[src/rtl/onepulser_pkg.sv]
// Shared definitions for the multi-channel push-button one-pulser:
// FSM state encoding and counter sizing helpers.
package onepulser_pkg;

    typedef logic [1:0] pulser_state_t;

    localparam pulser_state_t ST_IDLE = 2'd0;
    localparam pulser_state_t ST_FIRE = 2'd1;
    localparam pulser_state_t ST_HELD = 2'd2;

    // Bits needed for a counter that holds 0 .. max_count-1, never less than one.
    function automatic int cnt_width(input int max_count);
        return (max_count < 2) ? 1 : $clog2(max_count);
    endfunction

    function automatic int max_of(input int a, input int b);
        return (a > b) ? a : b;
    endfunction

endpackage

[src/rtl/onepulse_channel.sv]
// One push-button channel: 2-flop synchroniser, debounce counter, and the
// IDLE/FIRE/HELD pulse FSM with optional auto-repeat.
module onepulse_channel
    import onepulser_pkg::*;
#(
    parameter int DEBOUNCE_CYCLES = 16,
    parameter int REPEAT_EN       = 0,
    parameter int REPEAT_DELAY    = 1000,
    parameter int REPEAT_PERIOD   = 200
) (
    input  logic clock,
    input  logic reset,
    input  logic btn_in,
    input  logic ch_en,
    output logic pulse,
    output logic level
);

    localparam int DB_W    = cnt_width(DEBOUNCE_CYCLES);
    localparam int RPT_MAX = max_of(REPEAT_DELAY, REPEAT_PERIOD);
    localparam int RPT_W   = cnt_width(RPT_MAX);

    localparam logic [DB_W-1:0]  DB_LAST     = DB_W'(DEBOUNCE_CYCLES - 1);
    localparam logic [RPT_W-1:0] DELAY_LAST  = RPT_W'(REPEAT_DELAY - 1);
    localparam logic [RPT_W-1:0] PERIOD_LAST = RPT_W'(REPEAT_PERIOD - 1);

    logic                sync1_q, sync1_d;
    logic                sync2_q, sync2_d;
    logic [DB_W-1:0]     db_cnt_q, db_cnt_d;
    logic                level_q, level_d;
    pulser_state_t       state_q, state_d;
    logic [RPT_W-1:0]    rpt_cnt_q, rpt_cnt_d;
    logic                rpt_again_q, rpt_again_d;
    logic [RPT_W-1:0]    rpt_target;

    always_ff @(posedge clock or negedge reset) begin
        if (!reset) begin
            sync1_q     <= 1'b0;
            sync2_q     <= 1'b0;
            db_cnt_q    <= '0;
            level_q     <= 1'b0;
            state_q     <= ST_IDLE;
            rpt_cnt_q   <= '0;
            rpt_again_q <= 1'b0;
        end else begin
            sync1_q     <= sync1_d;
            sync2_q     <= sync2_d;
            db_cnt_q    <= db_cnt_d;
            level_q     <= level_d;
            state_q     <= state_d;
            rpt_cnt_q   <= rpt_cnt_d;
            rpt_again_q <= rpt_again_d;
        end
    end

    // The counter only advances on consecutive mismatch cycles; the
    // DEBOUNCE_CYCLES-th one flips level instead of counting further.
    always_comb begin
        sync1_d  = btn_in;
        sync2_d  = sync1_q;
        db_cnt_d = '0;
        level_d  = level_q;
        if (sync2_q != level_q) begin
            if (db_cnt_q == DB_LAST) begin
                level_d = ~level_q;
            end else begin
                db_cnt_d = db_cnt_q + 1'b1;
            end
        end
    end

    assign rpt_target = rpt_again_q ? PERIOD_LAST : DELAY_LAST;

    // rpt_cnt counts cycles since the last FIRE, so hitting target-1 in HELD
    // places the next FIRE exactly target cycles after the previous one.
    always_comb begin
        state_d     = state_q;
        rpt_cnt_d   = rpt_cnt_q;
        rpt_again_d = rpt_again_q;
        case (state_q)
            ST_IDLE: begin
                if (level_q && ch_en) begin
                    state_d = ST_FIRE;
                end
            end
            ST_FIRE: begin
                state_d   = ST_HELD;
                rpt_cnt_d = RPT_W'(1);
            end
            ST_HELD: begin
                if (!level_q) begin
                    state_d = ST_IDLE;
                end else if (REPEAT_EN != 0) begin
                    if (rpt_cnt_q == rpt_target) begin
                        state_d     = ST_FIRE;
                        rpt_again_d = 1'b1;
                    end else begin
                        rpt_cnt_d = rpt_cnt_q + 1'b1;
                    end
                end
            end
            default: begin
                state_d = ST_IDLE;
            end
        endcase

        if (!ch_en) begin
            state_d = ST_IDLE;
        end
        if (state_d == ST_IDLE) begin
            rpt_cnt_d   = '0;
            rpt_again_d = 1'b0;
        end
    end

    assign pulse = (state_q == ST_FIRE);
    assign level = level_q;

endmodule

[src/rtl/multi_onepulser.sv]
// Multi-channel debounced one-pulser: one independent channel per button
// plus a combinational OR of all pulses.
module multi_onepulser #(
    parameter int CHANNELS        = 4,
    parameter int DEBOUNCE_CYCLES = 16,
    parameter int REPEAT_EN       = 0,
    parameter int REPEAT_DELAY    = 1000,
    parameter int REPEAT_PERIOD   = 200
) (
    input  logic                clock,
    input  logic                reset,
    input  logic [CHANNELS-1:0] btn_in,
    input  logic [CHANNELS-1:0] ch_en,
    output logic [CHANNELS-1:0] pulse,
    output logic [CHANNELS-1:0] level,
    output logic                any_pulse
);

    for (genvar i = 0; i < CHANNELS; i++) begin : g_ch
        onepulse_channel #(
            .DEBOUNCE_CYCLES (DEBOUNCE_CYCLES),
            .REPEAT_EN       (REPEAT_EN),
            .REPEAT_DELAY    (REPEAT_DELAY),
            .REPEAT_PERIOD   (REPEAT_PERIOD)
        ) u_ch (
            .clock  (clock),
            .reset  (reset),
            .btn_in (btn_in[i]),
            .ch_en  (ch_en[i]),
            .pulse  (pulse[i]),
            .level  (level[i])
        );
    end

    assign any_pulse = |pulse;

endmodule
[config.mk]
export PLATFORM = asap7
export DESIGN_NAME = multi_onepulser
export DESIGN_NICKNAME = d
export VERILOG_FILES = /design/src/rtl/onepulser_pkg.sv /design/src/rtl/onepulse_channel.sv /design/src/rtl/multi_onepulser.sv
export SDC_FILE = /design/constraint.sdc
export NUM_CORES = 1
export LEC_CHECK = 0
export ABC_AREA = 1
export BUFFER_PORTS_ARGS = -buffer_cell BUFx2_ASAP7_75t_R
export CAP_MARGIN = 20
export CORE_ASPECT_RATIO = 1.75
export CORE_MARGIN = 0.75
export CORE_UTILIZATION = 35
export CORNER = TC
export DETAILED_ROUTE_END_ITERATION = 10
export PLACE_DENSITY = 0.54
export RECOVER_POWER = 100
export SKIP_CTS_REPAIR_TIMING = 1
export SLEW_MARGIN = 0
export SYNTH_ARGS = -nofsm -noshare
export SYNTH_HDL_FRONTEND = slang
export SYNTH_HIERARCHICAL = 1
export SYNTH_MINIMUM_KEEP_SIZE = 0
export SYNTH_SLANG_ARGS = --single-unit
export TNS_END_PERCENT = 30
[constraint.sdc]
# times in ps, capacitances in fF
create_clock -name clock -period 240 [get_ports clock]
set_clock_uncertainty 15 [all_clocks]
set_input_delay 12 -clock clock [delete_from_list [all_inputs] [get_ports clock]]
set_output_delay 12 -clock clock [all_outputs]
set_load 1 [all_outputs]
==> results of run 1 <==
==> final cells by class <==
class / count / share of cell area
Clock buffer: 7 / 0.0238
Inverter: 32 / 0.0476
Multi-Input combinational cell: 83 / 0.294
Sequential cell: 36 / 0.413
Tap cell: 82 / 0.0723
Tie cell: 36 / 0.0476
Timing Repair Buffer: 46 / 0.103
==> cells in the mapped netlist (all sizes together) <==
cell,instances
TIEHI,4
NOR3,12
DFFASRHQN,36
NOR2,18
AND3,8
OAI21,4
INV,32
XNOR2,4
AO21,4
AOI21,4
NAND2,17
AND2,8
NAND3,4
==> routing by layer <==
metal,up-vias,share of wire
M3,33,0.55
M1,591,-
M7,-,0
M5,0,0.040
M4,17,0.052
M6,0,0
M2,834,0.35
==> per-stage QoR <==
step	utilization	worst slack, ps
after floorplan	-	59.8
after global placement	0.428	54.0
after detailed placement	0.428	53.2
after CTS	0.439	-0.575
after global routing	0.465	-5.53
final	0.465	4.50
==> placed cells by master, fill, tap and decap left out <==
cell type / instances
NAND3x1_ASAP7_75t_R: 4
AND2x2_ASAP7_75t_R: 8
DFFASRHQNx1_ASAP7_75t_R: 36
INVx1_ASAP7_75t_R: 28
AO21x2_ASAP7_75t_R: 4
AOI21x1_ASAP7_75t_R: 4
NOR3x1_ASAP7_75t_R: 12
INVx4_ASAP7_75t_R: 4
NAND2x1_ASAP7_75t_R: 8
BUFx10_ASAP7_75t_R: 1
NAND2x2_ASAP7_75t_R: 9
TIEHIx1_ASAP7_75t_R: 36
BUFx3_ASAP7_75t_R: 3
BUFx2_ASAP7_75t_R: 44
XNOR2x1_ASAP7_75t_R: 4
AND3x1_ASAP7_75t_R: 8
BUFx4_ASAP7_75t_R: 5
NOR2x2_ASAP7_75t_R: 2
OAI21x1_ASAP7_75t_R: 4
NOR2x1_ASAP7_75t_R: 16
==> power breakdown <==
part           switching, mW  internal [mW]  total, mW
Combinational         0.0203         0.0140     0.0343
Sequential           0.00636          0.120      0.127
Clock                 0.0560         0.0592      0.115
==> registers in the layout (all words and copies together) (netlist names) <==
signal and flops:
g_ch.u_ch/db_cnt_q 16, g_ch.u_ch/level 4, g_ch.u_ch/state_q 8, g_ch.u_ch/sync2_q 4
g_ch.u_ch/sync1_q 4
==> cell families after synthesis <==
kind of cell | Yosys count
and+or+nand+nor | 67
DFF | 36
buffers and inverters | 32
AOI/OAI and AO/OA | 12
xor gates and xnor gates | 4
other | 4
==> worst max-delay path, delay by kind of cell (launching register included) <==
kind | cells | cell delay (ps)
simple gates | 3 | 53
buf+inv | 2 | 35
flops | 1 | 64
==> path summary, 6_finish.rpt <==
check,startpoint,slack (ps),cells past startpoint,endpoint
min in group clock,btn_in[1],8,5,g_ch[1].u_ch/sync1_q
setup / recovery,g_ch[2].u_ch/state_q[1],4,5,any_pulse
hold / removal,reset,-5,3,g_ch[0].u_ch/level
max in group asynchronous,reset,177,3,g_ch[3].u_ch/level
setup reg to reg,g_ch[1].u_ch/db_cnt_q[0],49,4,g_ch[1].u_ch/level
hold reg to reg,g_ch[3].u_ch/sync1_q,32,1,g_ch[3].u_ch/sync2_q
==> impl_results.md, run 1 <==
* Mean post-synth cell area at ~0.16 sq um
* Clock tree from TritonCTS: done
* Post-CTS clock slew at the launch and capture registers of the worst setup and hold paths at 21 ps
* Power density relative to cell area at about 8300 nW/um^2
* Setup Viol. Count Final at 0
* Fill cell instance count of the final layout at 414
* Critical path type: reg -> out
* Pwr Total at about 0.28 mW
* M4 wire length at approximately 18 um
* Sequential cell area at roughly 14 sq um
* Worst min-delay path class: in -> async
* Later-pin clock latency in the skew report at 56 ps
* Synthesized-area fraction occupied by adder cells at 0
* Data required time of the critical path at ~210 ps
* Post-synthesis sequential area ratio at 0.539
* Global-route wire length before repair at 614 um
* Result of the run: complete, but fails checks
* Total vias in the final route at around 1.5k
* Total core area at 71.1 sq um
* Iteration-0 DRC count of the detailed router at 50
* Routed len/inst at around 1.1 um
* Placed Instances at ~290
* M4 track demand over resource at 0.0181
* Global-route layer with the greatest usage: M3
* GRT M2 Usage at 0.0995
* Area taken by multi-input logic gates at around 9.7 sq um
* Peak Freq at ~4200 MHz
* Cell area after synthesis at roughly 25 sq um
* Clock Sinks at 36
* Area share of xor/xnor cells in the synthesized design at 0.0276
* Failing checks: negative hold slack
* Via count of the first global-routing pass at approximately 1.5k
* Crit start category: flop
* Top cells by area in the synthesized netlist: DFFASRHQNx1_ASAP7_75t_R, NOR3x1_ASAP7_75t_R, NAND2x2_ASAP7_75t_R
* Largest area contributor in the synthesized netlist: DFFASRHQNx1_ASAP7_75t_R
* Standard-cell rows at 41
* Number of distinct library cell variants in the gate-level netlist after synthesis at 16
* M3 wire length at around 190 um
* Final Hold Violating Endpoints at 5
* Max Fanout on Critical Path at 3
* RePlAce Congestion at a little under 0.5
* Relative slew margins at 0.494
* DRT Pass-1 Iters at 2
* Simple-gate share of the synthesized area at 0.312
* Chain of cells forming the critical path: INVx1 > NOR2x1 > NOR2x2 > NAND2x2 > BUFx3
* Post-route fraction of the period consumed by the critical path at 0.981
* Leakage at about 21 nW
* Starting utilization of the core area at 0.356
* Cell Area, Placed at ~30 sq um
* M2 Routed Length at approximately 120 um
* Port bufs at 18
* Maximum count of clock buffers along a single path at 2
* Number of register bits inferred by synthesis at 36
* Final instance area at around 33 sq um
* Final wirelength at 348 um
* DRC violation count after routing at 0
* Crit path DAT at 209 ps
* Number of antenna-violating nets in the routed design at 0
* Max-capacitance violation count at 0
* Slowest cell on the critical path: DFFASRHQNx1_ASAP7_75t_R
* Max H-tree Level at 2
* Synth top area share at 0.539
* Slew of the pin with the lowest slew margin at roughly 160 ps
* Capturing element type of the critical path: output pin
* Worst stage delay on the critical path at between 60 and 70 ps
* Total CTS buffers at 5
* Complex-gate fraction of the synthesized area at 0.0529
* Layout Area Growth over Synthesis at 30.6%
* Count of nets after finishing at 250
* Max-slew violations at 0
* Count of yosys warnings during synthesis at 36
* Placed wire-length estimate after detailed placement at around 250 um
* Post-Syn Instances at between 150 and 200
* Maximum number of pins on one net before global-route repair at 37
* Final-layout setup total negative slack at 0 ps
* WHS at -4.80 ps
* Share of post-route cells with drive strength above 1 at 0.333
* Number of non-filler instances in the completed layout at ~320
* Worst vdd ir at between 0.002 and 0.0025 V
* Total inserted antenna cells at 0
* Number of top-level pins at 19
* Root cell of the clock tree: BUFx4_ASAP7_75t_R
* All-layer global routing usage at 0.0498
* Overflow left after global routing at 0
* Chip Height at between 10 and 15 um
* Vias per cell at roughly 4.6
* Setup repair after global routing missed its margin: yes
* Fin crit period at 236 ps
* Main combinational cell family by area after synthesis: simple AND/OR/NAND/NOR gates
* Die Span X at about 8 um
* M3 track demand over resource at 0.101
* Overall die area at about 100 sq um
(Power assumes the default switching activity.)
==> run 2, diff against run 1 <==
- CORE_UTILIZATION: 35 -> 55
- PLACE_DENSITY: 0.54 -> 0.77
==> run 2 against run 1 <==
  * Routed wire length rose by 8.6%
  * Highest routed layer unchanged
  * Setup slack improved by 0.48 ps
  * Combinational power rose by 1%
  * The flow still finishes with violations (negative hold slack)
  * First-iteration DRC count fell by 84%
  * Sequential share of layout area rose by 0.59 points
  * Hold slack improved by 2.0 ps
  * Critical path depth did not move
  * Register-to-register slack got worse by 7 ps
  * Global-route usage rose by 2.4 points
  * Design area fell by 1.4%
  * Critical path type unchanged
  * Critical endpoint unchanged
==> impl_results.md, run 2 (synthesis results as in run 1) <==
* Result of the run: complete, but fails checks
* Failing checks: negative hold slack
* Layout Area Growth over Synthesis at 28.7%
* Area taken by multi-input logic gates at 9.71 sq um (unchanged)
* Iteration-0 DRC count of the detailed router at 8 (-84%)
* NetSw at 0.0821 mW (-0.82%)
* Relative slew margins at 0.520 (+0.0259)
* DRT Pass-1 Iters at 3 (+1)
* Vias per cell at 4.90 (+6.9%)
* Total inserted antenna cells at 0 (unchanged)
* Flip-flop count of the largest register after layout at 16 (unchanged)
* Number of non-filler instances in the completed layout at 306 (-5.0%)
* All-layer global routing usage at 0.0741 (+0.0243)
* Number of antenna-violating nets in the routed design at 0 (unchanged)
* Post-CTS clock slew at the launch and capture registers of the worst setup and hold paths at 31 ps (+10 ps)
* Setup repair after global routing missed its margin: yes
* Proportion of power drawn by the clock network at 0.392 (-0.025)
* Share of post-route cells with drive strength above 1 at 0.333 (unchanged)
* Max-slew violations at 0 (unchanged)
* Later-pin clock latency in the skew report at 51 ps (-4 ps)
* Max-capacitance violation count at 0 (unchanged)
* Peak Freq at 4250 MHz (+0.21%)
* Internal power at 0.183 mW (-5.5%)
* Critical path type: reg -> out
* Post-route fraction of the period consumed by the critical path at 0.979 (-0.00201)
* Leading registers by flop count: g_ch.u_ch/db_cnt_q: 16 flops, g_ch.u_ch/state_q: 8 flops
* Die Span X at 6.63 um (-16%)
* Placed wire-length estimate after detailed placement at 292 um (+15%)
* Net switching fraction of the power at 0.310 (+0.0102)
* Number of top-level pins at 19 (unchanged)
* Chip Height at 10.5 um (-18%)
* M4 wire length at 23 um (+28%)
* Placed Instances at 271 (-5.6%)
* Leakage at 21.3 nW (+0.49%)
* Overflow left after global routing at 0 (unchanged)
* Final worst slack at 4.98 ps (+0.482 ps)
* Root cell of the clock tree: BUFx2_ASAP7_75t_R
* Fin crit period at 235 ps (-0.482 ps)
* Share of power burned in combinational logic at 0.131 (+0.007)
* Clock tree from TritonCTS: done
* Total vias in the final route at 1499 (+1.6%)
* Sequential cell area at 13.6 sq um (unchanged)
* RePlAce Congestion at 0.533 (+7.4%)
* Power density relative to cell area at 8120 nW/um^2 (-2.7%)
* Uppermost signal routing layer after detailed routing: M5
* Final wirelength at 378 um (+8.6%)
* Count of nets after finishing at 250 (unchanged)
* Overall die area at 69.5 sq um (-31%)
* Worst vdd ir at 0.00442 V (+83%)
* Most frequent standard cell in the layout excluding fill and tap cells: BUFx2_ASAP7_75t_R
* Leading cell types in the layout, fill and taps excluded: BUFx2_ASAP7_75t_R, DFFASRHQNx1_ASAP7_75t_R, TIEHIx1_ASAP7_75t_R
* Final Hold Violating Endpoints at 6 (+1)
* Starting utilization of the core area at 0.560 (+0.204)
* Maximum number of pins on one net before global-route repair at 37 (unchanged)
* Worst min-delay path class: in -> async
* WHS at -2.80 ps (+2.00 ps)
* Slew of the pin with the lowest slew margin at 154 ps (-8.29 ps)
* Data required time of the critical path at 213 ps (about the same)
* Standard-cell rows at 33 (-20%)
* M3 wire length at 227 um (+18%)
* Maximum count of clock buffers along a single path at 2 (unchanged)
* Routed len/inst at 1.24 um (+14%)
* Max Fanout on Critical Path at 3 (unchanged)
* DRC violation count after routing at 0 (unchanged)
* Global-route wire length before repair at 634 um (+3.3%)
* Total core area at 45.2 sq um (-36%)
* M2 Routed Length at 117 um (-3.3%)
* Max H-tree Level at 2 (unchanged)
* Crit path DAT at 208 ps (about the same)
* Final-layout setup total negative slack at 0 ps (unchanged)
* Capturing element type of the critical path: output pin
* Port bufs at 18 (unchanged)
* Register ranked first by flip-flop count: g_ch.u_ch/db_cnt_q
* Pwr Total at 0.265 mW (-4.1%)
* Register share of total power at 0.477 (+0.019)
* Total CTS buffers at 5 (unchanged)
* Via count of the first global-routing pass at 1389 (-5.6%)
* Fill cell instance count of the final layout at 230 (-44%)
* Post-placement worst setup slack at 49.1 ps (-4.05 ps)
* Setup Viol. Count Final at 0 (unchanged)
* Crit start category: flop
* Clock Sinks at 36 (unchanged)
[run 2: changes by cell type in the layout (fill, tap and decap cells not counted)]
cell	previous run	this run
BUFx10_ASAP7_75t_R	1	0
BUFx2_ASAP7_75t_R	44	47
BUFx4_ASAP7_75t_R	5	0
BUFx6f_ASAP7_75t_R	0	1
BUFx8_ASAP7_75t_R	0	2
[run 2: layer usage]
metal,global-route usage,vias to the layer above
M5,0.0302,0
M3,0.165,58
M6,0,0
M2,0.141,842
M7,0,-
M1,-,591
M4,0.0244,8
[run 2: per-stage QoR]
| step | hold slack (ps) | area (sq um) | utilization |
|---|---|---|---|
| after global routing | -0.0752 | 32.6 | 0.721 |
| final | -2.80 | 32.6 | 0.721 |
| after floorplan | -24.2 | 26.7 | - |
| after global placement | 2.49 | 30.0 | 0.663 |
| after CTS | -60.3 | 30.7 | 0.679 |
| after detailed placement | 2.46 | 30.0 | 0.663 |
[run 2: worst max-delay path, cell delays in order (launching register included)]
cell and delay [ps]:
DFFASRHQNx1_ASAP7_75t_R 70, INVx1_ASAP7_75t_R 20, NOR2x1_ASAP7_75t_R 22, NOR2x2_ASAP7_75t_R 16, NAND2x2_ASAP7_75t_R 9, BUFx3_ASAP7_75t_R 18
[run 2: final cells by class]
| cell class | instances | share of cell area |
|---|---|---|
| sequential | 36 | 0.418 |
| inverter | 32 | 0.0483 |
| multi-input combinational | 83 | 0.298 |
| clock buffer | 7 | 0.0219 |
| timing repair buffer | 46 | 0.106 |
| tap | 66 | 0.0590 |
| tie | 36 | 0.0483 |
[run 2: power groups by stage]
stage	combinational, mW	clock, mW	sequential (mW)
2_1_floorplan	0.0203	0	0.131
5_1_grt	0.0372	0.110	0.127
3_3_place_gp	0.0270	0	0.131
6_report	0.0348	0.104	0.126
3_5_place_dp	0.0278	0	0.131
4_1_cts	0.0279	0.105	0.128
[run 2: path summary, 6_finish.rpt]
check                                               from                 endpoint  slack [ps]  depth (start not counted)
worst max-delay path             g_ch[2].u_ch/state_q[1]                any_pulse           5                          5
worst min-delay path                               reset  g_ch[0].u_ch/state_q[0]          -3                          3
worst max register to register  g_ch[3].u_ch/db_cnt_q[0]       g_ch[3].u_ch/level          41                          4
worst min register to register      g_ch[1].u_ch/sync1_q     g_ch[1].u_ch/sync2_q          27                          1
max in group asynchronous                          reset  g_ch[3].u_ch/state_q[0]         176                          3
min in group clock                             btn_in[1]     g_ch[1].u_ch/sync1_q           9                          5
==> run 3, diff against run 2 <==
==> constraint.sdc (replaced) <==
# times in ps, capacitances in fF
create_clock -name clock -period 240 [get_ports clock]
set_clock_uncertainty 15 [all_clocks]
set_input_delay 48 -clock clock [delete_from_list [all_inputs] [get_ports clock]]
set_output_delay 48 -clock clock [all_outputs]
set_load 1 [all_outputs]
==> run 3 against run 2 <==
  * The run ends with negative setup slack unresolved
  * Maximum frequency down 13%
  * Highest routed layer unchanged
  * Core utilization decreased by 3.5 points
  * Sequential cell count unchanged
  * Non-clock buffer count is 20 lower
  * Hold slack improved by 4.1 ps
  * Largest power group unchanged
  * Clock-buffer cell count stayed put
  * Critical path depth stayed put
  * Register-to-register slack hardly changed
  * First-iteration DRC count is 63% higher
  * Die area unchanged
  * Clock power decreased by 7%
==> impl_results.md, run 3 (synthesis results as in run 1) <==
* Max-slew violations at 0 (unchanged)
* Post-CTS clock slew at the launch and capture registers of the worst setup and hold paths at 33 ps (+2 ps)
* Post-placement worst setup slack at 29.7 ps (-19.4 ps)
* DRT Pass-1 Iters at 2 (-1)
* Crit start category: flop
* Crit path DAT at 207 ps (about the same)
* Via count of the first global-routing pass at 1484 (+6.8%)
* Result of the run: complete, but fails checks
* Vias per cell at 4.91 (+0.28%)
* Capturing element type of the critical path: output pin
* Peak Freq at 3710 MHz (-13%)
* Net switching fraction of the power at 0.317 (+0.00689)
* RePlAce Congestion at 0.496 (-6.9%)
* Share of post-route cells with drive strength above 1 at 0.273 (-0.0606)
* Final Hold Violating Endpoints at 0 (-6)
* Register-to-Register Setup Slack at 42 ps (about the same)
* Later-pin clock latency in the skew report at 52 ps (about the same)
* Setup Viol. Count Final at 5 (+5)
* Final-layout setup total negative slack at -68.8 ps (-68.8 ps)
* Root cell of the clock tree: BUFx2_ASAP7_75t_R
* Destination of the worst register-to-register timing path: g_ch[2].u_ch/level
* Fin crit period at 270 ps (+34.9 ps)
* Worst min-delay path class: in -> async
* Power density relative to cell area at 8150 nW/um^2 (+0.33%)
* Fill cell instance count of the final layout at 263 (+14%)
* Routed len/inst at 1.26 um (+1.6%)
* Standard-cell rows at 33 (unchanged)
* Total inserted antenna cells at 0 (unchanged)
* M3 wire length at 216 um (-4.8%)
* Total CTS buffers at 5 (unchanged)
* Layout Area Growth over Synthesis at 22.5%
* Leading cell types in the layout, fill and taps excluded: DFFASRHQNx1_ASAP7_75t_R, TIEHIx1_ASAP7_75t_R, INVx1_ASAP7_75t_R
* Count of nets after finishing at 230 (-8.0%)
* Relative slew margins at 0.509 (-0.0116)
* Post-route fraction of the period consumed by the critical path at 1.12 (+0.145)
* Data required time of the critical path at 177 ps (-36 ps)
* All-layer global routing usage at 0.0718 (-0.00236)
* Worst vdd ir at 0.00478 V (+8.3%)
* Flip-flop count of the largest register after layout at 16 (unchanged)
* M4 wire length at 22 um (-4.3%)
* M2 Routed Length at 112 um (-4.3%)
* Port bufs at 18 (unchanged)
* Critical path type: reg -> out
* Overflow left after global routing at 0 (unchanged)
* Max-capacitance violation count at 0 (unchanged)
* Die Span X at 6.63 um (unchanged)
* Maximum number of pins on one net before global-route repair at 37 (unchanged)
* Clock tree from TritonCTS: done
* Internal power at 0.173 mW (-5.5%)
* Share of power burned in combinational logic at 0.118 (-0.013)
* Register share of total power at 0.500 (+0.023)
* Final worst slack at -29.9 ps (-34.9 ps)
* Total vias in the final route at 1405 (-6.3%)
* Iteration-0 DRC count of the detailed router at 13 (+5)
* Number of antenna-violating nets in the routed design at 0 (unchanged)
* DRC violation count after routing at 0 (unchanged)
* Worst flop-to-flop path startpoint: g_ch[2].u_ch/db_cnt_q[0]
* Register ranked first by flip-flop count: g_ch.u_ch/db_cnt_q
* Failing checks: negative setup slack
* Maximum count of clock buffers along a single path at 2 (unchanged)
* Leakage at 19.6 nW (-8.1%)
* Final wirelength at 359 um (-5.0%)
* Placed wire-length estimate after detailed placement at 284 um (-2.8%)
* Setup repair after global routing missed its margin: yes
* Total core area at 45.2 sq um (unchanged)
* Max Fanout on Critical Path at 3 (unchanged)
* Global-route wire length before repair at 628 um (-0.95%)
* Proportion of power drawn by the clock network at 0.382 (-0.010)
* Number of top-level pins at 19 (unchanged)
* Clock Sinks at 36 (unchanged)
* Slew of the pin with the lowest slew margin at 157 ps (+3.73 ps)
* Chip Height at 10.5 um (unchanged)
* Worst-case reg-to-reg path depth at 4 (unchanged)
* Starting utilization of the core area at 0.560 (unchanged)
* Overall die area at 69.5 sq um (unchanged)
* Max H-tree Level at 2 (unchanged)
* Leading registers by flop count: g_ch.u_ch/db_cnt_q: 16 flops, g_ch.u_ch/state_q: 8 flops
* NetSw at 0.0801 mW (-2.4%)
## run 3: cell types whose count changed in the layout (fill, tap and decap cells not counted)
| cell | change |
|---|---|
| BUFx10_ASAP7_75t_R | +1 |
| BUFx2_ASAP7_75t_R | -20 |
| BUFx3_ASAP7_75t_R | +2 |
| BUFx6f_ASAP7_75t_R | -1 |
| BUFx8_ASAP7_75t_R | -2 |
## run 3: cell type report
type | instances | area [sq um] | area share
clock buffers | 7 | 0.642 | 0.0207
multi-input cells | 83 | 9.71 | 0.313
repair buffers | 26 | 1.97 | 0.0634
inverters | 32 | 1.57 | 0.0507
tie cells | 36 | 1.57 | 0.0507
flip-flops and latches | 36 | 13.6 | 0.440
well taps | 66 | 1.92 | 0.0620
## run 3: power groups by stage
stage / Clock (mW) / Combinational, mW / Sequential (mW)
finish: 0.0967 / 0.0298 / 0.126
global route: 0.104 / 0.0319 / 0.127
floorplan: 0 / 0.0203 / 0.131
global placement: 0 / 0.0270 / 0.131
CTS: 0.0988 / 0.0277 / 0.128
detailed placement: 0 / 0.0276 / 0.131
## run 3: worst max path at each step
stage                             from        end  slack (ps)  depth (start not counted)
3_3_place_gp   g_ch[3].u_ch/state_q[1]  any_pulse          35                          5
2_1_floorplan  g_ch[2].u_ch/state_q[1]  any_pulse          54                          4
6_report       g_ch[1].u_ch/state_q[1]  any_pulse         -30                          5
4_1_cts        g_ch[1].u_ch/state_q[1]  any_pulse         -32                          5
3_5_place_dp   g_ch[2].u_ch/state_q[1]  any_pulse          30                          5
5_1_grt        g_ch[2].u_ch/state_q[1]  any_pulse         -40                          5
## run 3: per-layer routing
layer,global-route usage,part of all wire
M4,0.0263,0.061
M2,0.132,0.31
M3,0.163,0.60
M7,0,0
M6,0,0
M5,0.0266,0.022
## run 3: worst max-delay path, cell delays in order (launching register included)
cell                     delay (ps)
DFFASRHQNx1_ASAP7_75t_R          70
INVx1_ASAP7_75t_R                21
NOR2x1_ASAP7_75t_R               21
NOR2x2_ASAP7_75t_R               16
NAND2x2_ASAP7_75t_R               9
BUFx3_ASAP7_75t_R                18
## run 3: stage by stage
stage	hold WS [ps]	total power [mW]	area, sq um	std cells	util
after floorplan	11.8	0.151	26.7	187	-
after global placement	32.1	0.158	30.0	271	0.663
after detailed placement	32.5	0.159	30.0	271	0.663
after CTS	-23.5	0.254	30.6	278	0.677
after global routing	2.47	0.262	31.0	286	0.686
final	1.31	0.253	31.0	286	0.686
